### src/rtl/mat_descan.sv
// rtl/mat_descan.sv - inverse zigzag scan, 8x8 block, ping-pong buffered
module mat_descan #(
    parameter int DW = 10
) (
    input  logic          clk,
    input  logic          rst_n,
    input  logic          vld_in,
    input  logic [DW-1:0] din,
    output logic          vld_out,
    output logic [DW-1:0] dout
);

    typedef enum logic {
        S_IDLE,
        S_OUT
    } state_t;

    // ZZ[k] = raster address of zigzag index k
    localparam logic [5:0] ZZ [64] = '{
         0,  1,  8, 16,  9,  2,  3, 10, 17, 24, 32, 25, 18, 11,  4,  5,
        12, 19, 26, 33, 40, 48, 41, 34, 27, 20, 13,  6,  7, 14, 21, 28,
        35, 42, 49, 56, 57, 50, 43, 36, 29, 22, 15, 23, 30, 37, 44, 51,
        58, 59, 52, 45, 38, 31, 39, 46, 53, 60, 61, 54, 47, 55, 62, 63
    };

    logic [DW-1:0] mem_q [2][64];

    logic [5:0]    wr_cnt_q, wr_cnt_d;
    logic [5:0]    rd_cnt_q, rd_cnt_d;
    logic          wr_bank_q, wr_bank_d;
    logic          rd_bank_q, rd_bank_d;
    logic [1:0]    full_q, full_d;
    state_t        state_q, state_d;
    logic          vld_out_q, vld_out_d;
    logic [DW-1:0] dout_q, dout_d;
    logic          rd_issue;

    // Buffer contents need no reset; the full flags gate every read.
    always_ff @(posedge clk) begin
        if (vld_in) begin
            mem_q[wr_bank_q][ZZ[wr_cnt_q]] <= din;
        end
    end

    always_comb begin
        wr_cnt_d  = wr_cnt_q;
        wr_bank_d = wr_bank_q;
        rd_cnt_d  = rd_cnt_q;
        rd_bank_d = rd_bank_q;
        full_d    = full_q;
        state_d   = state_q;
        vld_out_d = 1'b0;
        dout_d    = dout_q;
        rd_issue  = 1'b0;

        case (state_q)
            S_IDLE:  rd_issue = full_q[rd_bank_q];
            S_OUT:   rd_issue = 1'b1;
            default: rd_issue = 1'b0;
        endcase

        // The IDLE->OUT transition issues raster 0 in the same cycle.
        if (rd_issue) begin
            vld_out_d = 1'b1;
            dout_d    = mem_q[rd_bank_q][rd_cnt_q];
            rd_cnt_d  = rd_cnt_q + 6'd1;
            state_d   = S_OUT;
            if (rd_cnt_q == 6'd63) begin
                full_d[rd_bank_q] = 1'b0;
                rd_bank_d         = ~rd_bank_q;
                state_d           = full_q[~rd_bank_q] ? S_OUT : S_IDLE;
            end
        end

        if (vld_in) begin
            wr_cnt_d = wr_cnt_q + 6'd1;
            if (wr_cnt_q == 6'd63) begin
                full_d[wr_bank_q] = 1'b1;
                wr_bank_d         = ~wr_bank_q;
            end
        end
    end

    always_ff @(posedge clk or negedge rst_n) begin
        if (!rst_n) begin
            wr_cnt_q  <= '0;
            rd_cnt_q  <= '0;
            wr_bank_q <= 1'b0;
            rd_bank_q <= 1'b0;
            full_q    <= '0;
            state_q   <= S_IDLE;
            vld_out_q <= 1'b0;
            dout_q    <= '0;
        end else begin
            wr_cnt_q  <= wr_cnt_d;
            rd_cnt_q  <= rd_cnt_d;
            wr_bank_q <= wr_bank_d;
            rd_bank_q <= rd_bank_d;
            full_q    <= full_d;
            state_q   <= state_d;
            vld_out_q <= vld_out_d;
            dout_q    <= dout_d;
        end
    end

    assign vld_out = vld_out_q;
    assign dout    = dout_q;

endmodule
### config.mk
export PLATFORM = ihp-sg13g2
export DESIGN_NAME = mat_descan
export DESIGN_NICKNAME = d
export VERILOG_FILES = /design/src/rtl/mat_descan.sv
export SDC_FILE = /design/constraint.sdc
export NUM_CORES = 1
export LEC_CHECK = 0
export ABC_AREA = 0
export BUFFER_PORTS_ARGS = -buffer_cell sg13g2_buf_1
export CORE_ASPECT_RATIO = 0.8
export CORE_UTILIZATION = 41
export CTS_BUF_LIST = sg13g2_buf_8
export DETAILED_ROUTE_END_ITERATION = 6
export SYNTH_ARGS = -nofsm -noshare
export SYNTH_HDL_FRONTEND = slang
export SYNTH_SLANG_ARGS = --single-unit
### constraint.sdc
create_clock -name clk -period 2.2 [get_ports clk]
set_input_delay 0.66 -clock clk [delete_from_list [all_inputs] [get_ports clk]]
set_output_delay 0.66 -clock clk [all_outputs]
set_load 0.02 [all_outputs]
# Word-level counts from Yosys, hierarchy flattened
# Memories as Yosys holds them, arrays and structs flattened.
# Index checks and enable logic that the tools add are counted.
dict set report totals {
  reg_bits 28
  in_bits 13
  mem_bits_rw 1280
  n_memories 2
  rom_bits 384
  out_inout_bits 11
}
# name depth width rd rd_ports_with_merged_regs write_ports line
set mem_list {}
lappend mem_list {mem_q 2 640 1 0 1 26} ;# logic [DW-1:0] mem_q [2][64];
lappend mem_list {{(name not given)} 64 6 1 0 0 41} ;# mem_q[wr_bank_q][ZZ[wr_cnt_q]] <= din;
dict set report classes {
  bitwise 9
  reduce_logical 5
  n_eq_ne 2
  muxes 25
  n_addsub 2
  n_lt_le_gt_ge 9
}
# op n
set ops {}
lappend ops {{$mux 640} 1}
lappend ops {{$bmux 10 s6} 1}
lappend ops {{$demux 10 s6} 1}
lappend ops {{$mux 10} 3}
lappend ops {{$ge 7x7->1 const B} 3}
lappend ops {{$not 6->7} 3}
lappend ops {{$add 6x1->6 const B} 2}
lappend ops {{$eq 6x6->1 const B} 2}
lappend ops {{$mux 6} 2}
lappend ops {{$mux 1} 10}
lappend ops {{$mux 2} 4}
lappend ops {{$lt 7x1->1 const B} 1}
lappend ops {{$lt 1x2->1 const B} 3}
lappend ops {{$reduce_and 2->1} 2}
lappend ops {{$logic_and 1x1->1} 3}
lappend ops {{$not 1->1} 3}
lappend ops {{$and 2x2->2} 1}
lappend ops {{$demux 1 s1} 2}
lappend ops {{$ge 1x1->1 const B} 2}
lappend ops {{$not 2->2} 1}
lappend ops {{$or 2x2->2} 1}
lappend ops {{$pmux 1 s2} 1}

# Logic depth before layout (Yosys ltp)
# Gate-level depths: netlist (run 1).
dict set report depth {
  ltp_word 11
  depth_mapped 13
  ltp_nobuf 8
}

# Least setup slack after synthesis (run 1)
# Ideal clock, no wire load.
dict set report synth_path {
  kind {input port to flip-flop}
  start {input port vld_in}
  end {memory mem_q[0][50] (netlist name)}
  path_stages 9
  setup_ns 0.122
  path_slack_ns 0.506
  arrival_ns 1.571
  cell_sequence {buf_4 -> nor2b_1 -> and3_1 -> buf_4 -> nand3_1 -> buf_2 -> nor2_2 -> buf_8 -> mux2_1}
}
dict set report synth_between {
  elab_chain_len 2
}
# item line
set synth_lines {}
lappend synth_lines {{start: declaration} 7} ;# input logic vld_in,
lappend synth_lines {{$mux 1} 40} ;# if (vld_in) begin
lappend synth_lines {{$mux 640 (implied by the code)} 41}
lappend synth_lines {{end: declaration} 26}
# No other way between the ends.

# Worst setup path after layout (run 1)
dict set report layout_path {
  start {register rd_bank_q}
  end {register dout_q[5], in the netlist dout[5]}
}
dict set report layout_between {
  elab_chain_len 4
  word_cells_on_any_way 7
  cone_classes {6 x mux; 1 x memory}
}
# item line
set layout_lines {}
lappend layout_lines {{start: declaration} 31} ;# logic rd_bank_q, rd_bank_d;
lappend layout_lines {{start signal: assignment} 98} ;# rd_bank_q <= rd_bank_d;
lappend layout_lines {{$mem_v2 2x640} n/a}
lappend layout_lines {{$bmux 10 s6} 65} ;# dout_d = mem_q[rd_bank_q][rd_cnt_q];
lappend layout_lines {{$mux 10 (implied by the code) (2 in a row)} 65}
lappend layout_lines {{end signal: assignment} 102} ;# dout_q <= dout_d;
lappend layout_lines {{end: declaration} 35} ;# logic [DW-1:0] dout_q, dout_d;
# Parallel ways exist; a longest one is shown, timed or not. The select of a mux whose other input is x is not followed.
# A chain may end at the register's enable or synchronous reset.

==> results of run 1 <==
-- critical path: cells and delay by family, from the launching register on --
| family | cells | cell delay [ns] |
|---|---|---|
| buf+inv | 4 | 0.73 |
| mux | 2 | 0.58 |
| simple gates | 3 | 0.43 |
| flops | 1 | 0.30 |
-- what timing repair did --
item,4_1_cts,5_1_grt
setup endpoints to repair,7,187
setup buffers,0,1
gates resized for setup,1,18
hold buffers,0,0
pin swaps,0,3
-- layer usage --
layer | vias to the layer above | track usage, %
Metal5 | - | 0.0622
Metal4 | 18 | 0.218
Metal1 | 19500 | -
Metal3 | 504 | 18.0
Metal2 | 17600 | 20.1
-- power groups by stage --
stage / Sequential (W) / Clock (W) / Combinational, W
floorplan: 0.0404 / 0 / 0.00843
global placement: 0.0410 / 0 / 0.0113
detailed placement: 0.0411 / 0 / 0.0114
CTS: 0.0408 / 0.0136 / 0.0115
global route: 0.0411 / 0.0144 / 0.0124
finish: 0.0408 / 0.0135 / 0.0116
-- kinds of logic after synthesis --
group / after synthesis / share of synthesized area (%)
muxes: 1671 / 31.8
and+or+nand+nor: 477 / 3.70
xor gates and xnor gates: 16 / 0.205
other: 1 / 0.00641
AOI/OAI and AO/OA: 299 / 2.76
buffers and inverters: 506 / 4.91
DFF: 1308 / 56.6
-- worst paths after layout --
path | depth (start not counted) | startpoint | endpoint
min in group asynchronous | 1 | rst_n | dout[4]
worst max register to register | 9 | rd_bank_q | dout[5]
worst max-delay path | 9 | rd_bank_q | dout[5]
max in group asynchronous | 2 | rst_n | dout[0]
worst min-delay path | 1 | mem_q[1][65] | mem_q[1][65]
worst min register to register | 1 | mem_q[1][65] | mem_q[1][65]
-- sequential cells by signal (all words and copies together), names as in the netlist --
signal and flops:
mem_q 1280, dout 10, rd_cnt_q 6, wr_cnt_q 6
full_q 2, rd_bank_q 1, state_q 1, vld_out 1
wr_bank_q 1
-- area by class of cell --
| class | count | area (um2) | area share (%) |
|---|---|---|---|
| tie cells | 1280 | 9290 | 7.04 |
| diodes | 8 | 43.5 | 0.0330 |
| inverters | 18 | 99.8 | 0.0756 |
| repair buffers | 889 | 9730 | 7.37 |
| flip-flops and latches | 1308 | 64100 | 48.6 |
| multi-input cells | 2463 | 43600 | 33.0 |
| clock buffers | 218 | 5140 | 3.90 |
| clock inverters | 1 | 5.44 | 0.00413 |
-- stage by stage --
stage / util [%] / total power (W) / cell area, um2 / hold WS (ns)
after floorplan: - / 0.0488 / 122000 / 0.278
after global placement: 46.4 / 0.0523 / 127000 / 0.295
after detailed placement: 46.4 / 0.0525 / 127000 / 0.299
after CTS: 48.3 / 0.0658 / 132000 / 0.309
after global routing: 48.3 / 0.0680 / 132000 / 0.280
final: 48.3 / 0.0659 / 132000 / 0.316
-- layout by cell type, fill, tap and decap left out, types with 88 or more instances in the layout --
master           netlist  final
sg13g2_nand2b_1       89     88
sg13g2_buf_8          33    345
sg13g2_dfrbpq_1     1308   1307
sg13g2_nand2_1       108    108
sg13g2_buf_2          96    174
sg13g2_mux4_1        284    284
sg13g2_a22oi_1       121    121
sg13g2_tiehi           1   1280
sg13g2_mux2_1       1387   1387
sg13g2_buf_1         197    500
-- cell usage after synthesis (33+ instances only) --
cell type,instances
sg13g2_buf_2,96
sg13g2_buf_1,197
sg13g2_o21ai_1,80
sg13g2_mux4_1,284
sg13g2_mux2_1,1387
sg13g2_dfrbpq_1,1308
sg13g2_nand2b_1,89
sg13g2_buf_4,161
sg13g2_nor2_1,86
sg13g2_a21oi_1,59
sg13g2_buf_8,33
sg13g2_nand2_1,108
sg13g2_a22oi_1,121
==> impl_summary.txt, run 1 <==
----------------------------------------------------
[Status]
  Status ... finished, violations left
  Failing checks ... max-fanout violations

[Placement]
  Gpl congestion ... 0.482
  Worst slack, placed ... -0.0540 ns
  Post-detail-place hpwl ... 183 mm
  Instance count after placement with tap cells included ... 5957
  Input/output buffers ... 23

[Timing]
  Final Max Slew Viols ... 0
  Setup TNS Final ... 0 ns
  Maximum clock frequency ... 0.459 GHz
  Number of max-fanout violations in the final report ... 2
  Setup-failing EPs final ... 0
  RSZ-0062 raised after global routing ... false
  Worst rel slew slack ... 79.3%
  Number of hold-slack violations in the final timing report ... 0
  Slew at the pin closest to its max-slew limit ... 0.520 ns
  Post-route setup slack ... 0.0205 ns
  Period minus WS final ... 2.18 ns
  Worst setup skew after layout ... 0.0302 ns
  Period Utilization, post-route ... 99.1%

[Critical path]
  Maximum fanout count along the critical path ... 7
  Endpoint class of the critical path ... register
  Data arrival, critical path ... 2.55 ns
  WS Path Type ... register to register
  Largest stage delay on the critical path ... 0.30 ns
  Dominant cell type by count on the critical path ... sg13g2_buf_2
  Worst path cell trace ... buf_8, buf_2, buf_2, buf_2, mux4_1, mux4_1, and2_1, nor4_1, nor3_1
  Required arrival time at the worst endpoint ... 2.57 ns
  Kind of launch point of the worst setup path ... register
  Internal reg-to-reg setup slack ... 0.02 ns
  Critical Path Slowest Stage Cell ... sg13g2_dfrbpq_1

[Routing]
  Metal2 WL ... 110 mm
  Number of DRC markers in iteration 0 ... 1866
  Post-route antenna net violation count ... 0
  Number of vias in the routed layout ... 37.6k
  Average routed wire per standard cell ... 38.4 um
  Uppermost routed layer ... Metal5
  Number of optimization iterations in the first detailed-route pass ... 5
  DR WL Metal4 ... 4.96 mm
  Remaining DRCs ... 0
  Number of vias per cell ... 6.08
  DRT Wirelength ... 237 mm
  Amount of wire on Metal3 after detailed routing ... 122 mm

[Clocking]
  CTS tree ... built
  Reg clk slew, reported paths ... 0.04 ns
  Clock tree buffer depth ... 4
  Skew-Pair Late Insertion Delay ... 0.51 ns
  Root cell of the clock tree ... sg13g2_buf_8
  Clock buffer count from CTS ... 213
  # H-tree levels ... 5
  Number of sinks on the clock net ... 1308

[Final layout]
  Number of cells in the finished layout apart from fillers ... 6185
  Number of nets in the layout ... 6186
  Proportion of layout cells with a drive suffix above 1 ... 10.5%
  Area grow syn2layout ... 16.6%
  Fillcell total ... 14.7k

[Synth]
  Mean post-synth cell area ... 26.5 um2
  Yosys top cell by area ... sg13g2_dfrbpq_1
  Combined area of all synthesized cells ... 113000 um2
  Cells after Synth ... 4278
  Share of the synthesized area in the top cell type ... 56.6%
  Number of distinct standard cells referenced by the synthesized netlist ... 38
  Synthesis Warnings ... 1
  Fraction of the yosys area taken by sequential cells ... 56.6%
  Register bit total from synthesis ... 1308
  Most frequently used flop master after synthesis ... sg13g2_dfrbpq_1
  Cell types with the largest area share after synthesis ... sg13g2_dfrbpq_1 (57%), sg13g2_mux2_1 (22%), sg13g2_mux4_1 (9.6%), sg13g2_buf_4 (2.1%), sg13g2_buf_1 (1.3%)

[GRT]
  Wire length of the first global-routing pass ... 342 mm
  Total grt overflow ... 0
  Overall routing resource usage ... 9.59%
  Initial antenna violation count ... 2
  Vias in the first global route ... 41.5k
  Pin count of the biggest net entering global routing ... 17

[Pwr]
  Sequential group share of total power ... 61.9%
  Max IR drop VDD ... 10600 uV
  Total power per unit cell area ... 499 nW/um2
  Switching power ... 0.0131 W
  Share of total power consumed by net switching ... 19.9%
  Int Power ... 0.0528 W
  Total leakage power ... 9660 nW
  Clock share of power ... 20.5%
  Combinational fraction of design power ... 17.6%

[Floorplanning]
  Tap cell count ... 0
  Die extent in y ... 505 um
  Top-level port count ... 24
  Total number of placement rows ... 123
  Initial standard-cell utilization of the core ... 41.5%
  Total core area ... 273000 um2
  Die Outline Area ... 314000 um2
  Overall die width ... 622 um

[Min path]
  Worst hold-check path type ... register to register

[Flow run]
  Max-Cap Viols ... 0

----------------------------------------------------
Note: power is estimated with default switching activity, not from simulation.
==> run 2: changes to the inputs <==
Settings changed: CORE_UTILIZATION 41 to 63, PLACE_DENSITY set to 0.83.
==> run 2 against run 1 <==
Compared with the run above: the flow still finishes with violations (max-fanout violations); first-iteration DRC count up 16%; hold slack improved by 0.00073 ns; highest routed layer unchanged; critical path depth rose by 2; non-clock buffer count decreased by 76; sequential cell count is the same; via count rose by 2.2%; global-route usage grew 4.1 points; cell area down 0.78%; setup slack gained 0.056 ns; power shrank 0.52%; clock power hardly changed.
==> impl_summary.txt, run 2 (synthesis results as in run 1) <==
----------------------------------------------------
[Status]
  Status ... finished, violations left
  Failing checks ... max-fanout violations

[Flow run]
  Max-Cap Viols ... 0 (unchanged)

[Clocking]
  CTS hold repair buffers ... 0 (unchanged)
  Skew-Pair Late Insertion Delay ... 0.48 ns (-0.03 ns)
  Clock tree buffer depth ... 4 (unchanged)
  # H-tree levels ... 5 (unchanged)
  Number of sinks on the clock net ... 1308 (unchanged)
  Clock buffer count from CTS ... 213 (unchanged)
  CTS tree ... built
  Reg clk slew, reported paths ... 0.03 ns (about the same)
  Root cell of the clock tree ... sg13g2_buf_8

[Timing]
  Period Utilization, post-route ... 96.5% (-2.6 points)
  Worst setup skew after layout ... 0.0221 ns (-0.00810 ns)
  Maximum clock frequency ... 0.471 GHz (+2.6%)
  RSZ-0062 raised after global routing ... false
  Number of hold-slack violations in the final timing report ... 0 (unchanged)
  Final Max Slew Viols ... 0 (unchanged)
  Setup-failing EPs final ... 0 (unchanged)
  Worst rel slew slack ... 75.4% (-3.8 points)
  Period minus WS final ... 2.12 ns (-0.0563 ns)
  Number of max-fanout violations in the final report ... 1 (-1)
  Post-route setup slack ... 0.0768 ns (+0.0563 ns)
  Slew at the pin closest to its max-slew limit ... 0.616 ns (+0.0958 ns)
  Setup TNS Final ... 0 ns (unchanged)

[Floorplanning]
  Overall die width ... 509 um (-18%)
  Tap cell count ... 0 (unchanged)
  Initial standard-cell utilization of the core ... 63.9% (+22 points)
  Die extent in y ... 414 um (-18%)
  Total core area ... 177000 um2 (-35%)
  Total number of placement rows ... 99 (-20%)
  Top-level port count ... 24 (unchanged)
  Die Outline Area ... 211000 um2 (-33%)

[Final layout]
  Flip-flop count of the largest register, all copies and words added ... 1280 (unchanged)
  Proportion of layout cells with a drive suffix above 1 ... 10.3% (-0.20 points)
  Area grow syn2layout ... 15.7%
  Number of cells in the finished layout apart from fillers ... 6101 (-1.4%)
  Fillcell total ... 6807 (-54%)
  Highest-count cells in the layout ignoring fill and taps ... sg13g2_mux2_1 (1387), sg13g2_dfrbpq_1 (1306), sg13g2_tiehi (1280)
  Antenna fix cells ... 0 (-8)
  Final standard cell area without fillers ... 131000 um2 (-0.78%)
  Number of nets in the layout ... 6110 (-1.2%)
  Commonest non-fill, non-tap cell in the layout ... sg13g2_mux2_1

[Pwr]
  Combinational fraction of design power ... 17.4% (-0.2 points)
  Total power per unit cell area ... 501 nW/um2 (+0.27%)
  Int Power ... 0.0527 W (-0.18%)
  Max IR drop VDD ... 23800 uV (+120%)
  Total leakage power ... 3820 nW (-60%)
  Clock share of power ... 20.3% (-0.2 points)
  Sequential group share of total power ... 62.3% (+0.4 points)
  Share of total power consumed by net switching ... 19.6% (-0.27 points)
  Switching power ... 0.0129 W (-1.8%)

[Placement]
  Area of placed instances ... 126000 um2 (-0.79%)
  Input/output buffers ... 23 (unchanged)
  Gpl congestion ... 0.538 (+12%)
  Worst slack, placed ... -0.00737 ns (+0.0466 ns)
  Post-detail-place hpwl ... 174 mm (-5.0%)
  Instance count after placement with tap cells included ... 5881 (-1.3%)

[Routing]
  Number of vias in the routed layout ... 38.4k (+2.2%)
  DRT Wirelength ... 226 mm (-4.7%)
  Number of DRC markers in iteration 0 ... 2167 (+16%)
  Remaining DRCs ... 0 (unchanged)
  Amount of wire on Metal3 after detailed routing ... 108 mm (-11%)
  Post-route antenna net violation count ... 0 (unchanged)
  Number of optimization iterations in the first detailed-route pass ... 5 (unchanged)
  DR WL Metal4 ... 8.48 mm (+71%)
  Metal2 WL ... 108 mm (-1.8%)
  Average routed wire per standard cell ... 37.1 um (-3.4%)
  Number of vias per cell ... 6.30 (+3.7%)

[Critical path]
  Register-to-Register Path Depth ... 11 (+2)
  Required arrival time at the worst endpoint ... 2.55 ns (-0.02 ns)
  Kind of launch point of the worst setup path ... register
  Startpoint of the worst setup timing path ... wr_cnt_q[0]
  WS Path Type ... register to register
  Startpoint of the most critical register-to-register path ... wr_cnt_q[0]
  Data arrival, critical path ... 2.47 ns (-0.08 ns)
  Maximum fanout count along the critical path ... 8 (+1)
  Endpoint class of the critical path ... register
  Internal reg-to-reg setup slack ... 0.08 ns (+0.06 ns)
  Reg2reg end ... mem_q[1][545]
  CP endpoint ... mem_q[1][545]

[GRT]
  Overall routing resource usage ... 13.6% (+4.1 points)
  Vias in the first global route ... 41.3k (-0.60%)
  Total grt overflow ... 0 (unchanged)
  Pin count of the biggest net entering global routing ... 17 (unchanged)
  Initial antenna violation count ... 0 (-2)
  Wire length of the first global-routing pass ... 332 mm (-3.1%)

[Min path]
  WHS Path Cells ... 1 (unchanged)
  Worst hold-check path type ... register to register

----------------------------------------------------
-- run 2: changes by cell type in the layout (fill, tap and decap cells not counted), sizes merged --
cell       previous run  this run
antennanp             8         0
buf                1107      1031
-- run 2: how the worst min path moves through the flow --
| stage | from | endpoint | slack (ns) |
|---|---|---|---|
| 3_3_place_gp | full_q[0] | full_q[0] | 0.29 |
| 5_1_grt | mem_q[1][303] | mem_q[1][303] | 0.32 |
| 2_1_floorplan | full_q[0] | full_q[0] | 0.28 |
| 6_report | mem_q[0][416] | mem_q[0][416] | 0.32 |
| 4_1_cts | mem_q[1][423] | mem_q[1][423] | 0.32 |
| 3_5_place_dp | mem_q[1][548] | mem_q[1][548] | 0.31 |
-- run 2: power by group through the flow --
stage / combinational [W] / clock (W) / sequential, W
2_1_floorplan: 0.00843 / 0 / 0.0404
5_1_grt: 0.0121 / 0.0141 / 0.0412
6_report: 0.0114 / 0.0133 / 0.0409
3_5_place_dp: 0.0111 / 0 / 0.0412
4_1_cts: 0.0112 / 0.0132 / 0.0408
3_3_place_gp: 0.0109 / 0 / 0.0410
-- run 2: area by class of cell --
class / instances / area (um2) / area share (%)
Clock buffer: 218 / 5140 / 3.93
Inverter: 18 / 99.8 / 0.0762
Tie cell: 1280 / 9290 / 7.10
Multi-Input combinational cell: 2463 / 43600 / 33.3
Sequential cell: 1308 / 64100 / 49.0
Clock inverter: 1 / 5.44 / 0.00416
Timing Repair Buffer: 813 / 8710 / 6.65
-- run 2: routing by layer --
layer	global-route usage, %	vias up	part of all wire [%]
Metal5	0.127	-	0.40
Metal4	0.652	64	3.7
Metal3	23.8	1010	48
Metal2	30.5	18100	48
Metal1	-	19300	-
-- run 2: what timing repair did --
| action | CTS | global route |
|---|---|---|
| endpoints found under the setup margin | 0 | 168 |
| hold endpoints to repair | 0 | 0 |
| resized for setup | 0 | 20 |
| setup buffers | 0 | 1 |
-- run 2: critical path, cell delays in order (launching register included) --
cell             delay (ns)
sg13g2_dfrbpq_1        0.25
sg13g2_buf_1           0.17
sg13g2_nor2b_1         0.21
sg13g2_buf_2           0.14
sg13g2_nor2_1          0.05
sg13g2_o21ai_1         0.11
sg13g2_a22oi_1         0.08
sg13g2_a21o_1          0.18
sg13g2_buf_8           0.11
sg13g2_nor2_1          0.25
sg13g2_buf_4           0.25
sg13g2_mux2_1          0.18
-- run 2: metrics by stage --
| step | utilization [%] | total power (W) | hold slack, ns |
|---|---|---|---|
| 2_1_floorplan | - | 0.0488 | 0.278 |
| 3_3_place_gp | 71.0 | 0.0518 | 0.295 |
| 3_5_place_dp | 71.0 | 0.0523 | 0.308 |
| 4_1_cts | 73.9 | 0.0653 | 0.318 |
| 5_1_grt | 73.9 | 0.0673 | 0.324 |
| 6_report | 73.9 | 0.0656 | 0.316 |
==> run 3: changes to the inputs <==
Settings changed: CORE_MARGIN set to 24, RECOVER_POWER set to 100.
==> run 3 against run 2 <==
Compared with the run above: setup slack worse by 0.0086 ns; power is essentially flat; largest cell class unchanged; cell count up 0.15%; highest routed layer unchanged; sequential power is essentially flat; critical endpoint is now mem_q[0][134]; clock power about the same; fmax shrank 0.40%; the flow still finishes with violations (max-fanout violations).
==> impl_summary.txt, run 3 (synthesis results as in run 1) <==
----------------------------------------------------
[Placement]
  Input/output buffers ... 23 (unchanged)
  Post-detail-place hpwl ... 171 mm (-1.8%)
  Gpl congestion ... 0.520 (-3.4%)
  Worst slack, placed ... -0.0671 ns (-0.0597 ns)
  Instance count after placement with tap cells included ... 5888 (+0.12%)

[Pwr]
  Clock share of power ... 20.3% (about the same)
  Total power per unit cell area ... 501 nW/um2 (+0.11%)
  Total leakage power ... 3850 nW (+0.79%)
  Int Power ... 0.0526 W (about the same)
  Share of total power consumed by net switching ... 19.6% (about the same)
  Sequential group share of total power ... 62.4% (about the same)
  Total power of the final layout ... 0.0655 W (about the same)
  Combinational fraction of design power ... 17.3% (about the same)
  Max IR drop VDD ... 9450 uV (-60%)
  Switching power ... 0.0129 W (-0.10%)

[GRT]
  Wire length of the first global-routing pass ... 328 mm (-1.2%)
  Initial antenna violation count ... 0 (unchanged)
  Overall routing resource usage ... 12.6% (-1.0 points)
  Pin count of the biggest net entering global routing ... 17 (unchanged)
  Vias in the first global route ... 41.0k (-0.67%)
  Total grt overflow ... 0 (unchanged)

[Timing]
  Worst rel slew slack ... 73.2% (-2.3 points)
  Period Utilization, post-route ... 96.9% (+0.39 points)
  Number of hold-slack violations in the final timing report ... 0 (unchanged)
  Number of max-fanout violations in the final report ... 1 (unchanged)
  Maximum clock frequency ... 0.469 GHz (-0.40%)
  Post-route setup slack ... 0.0682 ns (-0.00856 ns)
  Setup-failing EPs final ... 0 (unchanged)
  Final Max Slew Viols ... 0 (unchanged)
  Period minus WS final ... 2.13 ns (+0.00856 ns)
  Setup TNS Final ... 0 ns (unchanged)
  Worst setup skew after layout ... 0.0185 ns (-0.00361 ns)
  RSZ-0062 raised after global routing ... true
  Slew at the pin closest to its max-slew limit ... 0.673 ns (+0.0568 ns)

[Routing]
  Post-route antenna net violation count ... 0 (unchanged)
  Number of DRC markers in iteration 0 ... 2159 (-0.37%)
  Metal2 WL ... 107 mm (-1.2%)
  Number of vias per cell ... 6.23 (-1.1%)
  Remaining DRCs ... 0 (unchanged)
  DRT Wirelength ... 222 mm (-1.9%)
  Average routed wire per standard cell ... 36.3 um (-2.0%)
  Number of vias in the routed layout ... 38.1k (-0.93%)
  Amount of wire on Metal3 after detailed routing ... 107 mm (-1.4%)
  DR WL Metal4 ... 7.52 mm (-11%)
  Number of optimization iterations in the first detailed-route pass ... 5 (unchanged)

[Status]
  Status ... finished, violations left
  Failing checks ... max-fanout violations

[Clocking]
  Reg clk slew, reported paths ... 0.04 ns (about the same)
  Number of sinks on the clock net ... 1308 (unchanged)
  Clock buffer count from CTS ... 213 (unchanged)
  # H-tree levels ... 5 (unchanged)
  CTS tree ... built
  Skew-Pair Late Insertion Delay ... 0.47 ns (about the same)
  Root cell of the clock tree ... sg13g2_buf_8
  CTS hold repair buffers ... 0 (unchanged)
  Clock tree buffer depth ... 4 (unchanged)

[Final layout]
  Final core occ ... 73.7% (-0.22 points)
  Antenna fix cells ... 0 (unchanged)
  Number of cells in the finished layout apart from fillers ... 6110 (+0.15%)
  Fillcell total ... 6804 (-0.044%)
  Commonest non-fill, non-tap cell in the layout ... sg13g2_mux2_1
  Proportion of layout cells with a drive suffix above 1 ... 9.82% (-0.47 points)
  Area grow syn2layout ... 15.4%
  Number of nets in the layout ... 6120 (+0.16%)
  Flip-flop count of the largest register, all copies and words added ... 1280 (unchanged)
  Highest-count cells in the layout ignoring fill and taps ... sg13g2_mux2_1 (1387), sg13g2_dfrbpq_1 (1307), sg13g2_tiehi (1280)

[Floorplanning]
  Die extent in y ... 427 um (+3.1%)
  Overall die width ... 522 um (+2.6%)
  Total number of placement rows ... 99 (unchanged)
  Tap cell count ... 0 (unchanged)
  Total core area ... 177000 um2 (+0.10%)
  Top-level port count ... 24 (unchanged)
  Initial standard-cell utilization of the core ... 63.8% (-0.065 points)
  Die Outline Area ... 223000 um2 (+5.8%)

[Critical path]
  Required arrival time at the worst endpoint ... 2.55 ns (about the same)
  Register-to-Register Path Depth ... 12 (+1)
  Worst path bufs/invs ... 5 (+1)
  Maximum fanout count along the critical path ... 8 (unchanged)
  Kind of cell adding the most delay to the critical path ... buffers and inverters
  Worst path cell trace ... buf_4, buf_1, nor3_1, a21oi_1, a22oi_1, a21oi_1, a21o_2, buf_8, buf_1, nor2_1, buf_2, mux2_1
  Cell count along the critical path ... 12 (+1)
  Largest stage delay on the critical path ... 0.26 ns (about the same)
  WS Path Type ... register to register
  Data arrival, critical path ... 2.48 ns (about the same)
  Critical Path Slowest Stage Cell ... sg13g2_dfrbpq_1
  Kind of launch point of the worst setup path ... register
  Endpoint class of the critical path ... register

[Min path]
  WHS Path Cells ... 1 (unchanged)
  Worst hold-check path type ... register to register

[Flow run]
  Max-Cap Viols ... 0 (unchanged)

----------------------------------------------------
## run 3: changes by cell type in the layout (fill, tap and decap cells not counted), moves of 3 or more
cell          delta
sg13g2_buf_8    -17
sg13g2_buf_2    -13
sg13g2_buf_4     +3
sg13g2_buf_1    +37
## run 3: per-stage QoR
stage | hold slack (ns) | instance area (um2)
floorplan | 0.278 | 122000
global placement | 0.297 | 125000
detailed placement | 0.308 | 125000
CTS | 0.317 | 131000
global route | 0.322 | 131000
finish | 0.313 | 131000
## run 3: final timing paths
path | slack [ns] | end | from
max in group asynchronous | 1.31 | rd_cnt_q[0] | rst_n
min in group asynchronous | 0.58 | full_q[1] | rst_n
worst max-delay path | 0.07 | mem_q[0][134] | wr_cnt_q[3]
worst min register to register | 0.31 | mem_q[0][423] | mem_q[0][423]
worst max register to register | 0.07 | mem_q[0][134] | wr_cnt_q[3]
worst min-delay path | 0.31 | mem_q[0][423] | mem_q[0][423]
## run 3: power groups by stage
stage | clock network [W] | registers, W | logic [W]
after global routing | 0.0141 | 0.0412 | 0.0121
after floorplan | 0 | 0.0404 | 0.00843
after CTS | 0.0132 | 0.0409 | 0.0111
after global placement | 0 | 0.0410 | 0.0107
final | 0.0133 | 0.0409 | 0.0114
after detailed placement | 0 | 0.0412 | 0.0110
## run 3: metal layers
layer / part of all wire, % / global-route usage [%]
Metal5: 0.19 / 0.0771
Metal3: 48 / 22.4
Metal4: 3.4 / 0.461
Metal2: 48 / 28.1
## run 3: area by class of cell
class | count | area [um2] | share of cell area [%]
clock buffers | 217 | 5120 | 3.92
clock inverters | 1 | 10.9 | 0.00833
inverters | 18 | 99.8 | 0.0764
multi-input cells | 2463 | 43600 | 33.4
flip-flops and latches | 1308 | 64100 | 49.0
tie cells | 1280 | 9290 | 7.11
repair buffers | 823 | 8480 | 6.49
## run 3: what timing repair did
| action | in CTS | in global routing |
|---|---|---|
| endpoints found under the hold margin | 0 | 0 |
| pin swaps | 1 | 3 |
| endpoints found under the setup margin | 52 | 502 |
| resized for setup | 4 | 31 |
| setup buffers | 2 | 2 |
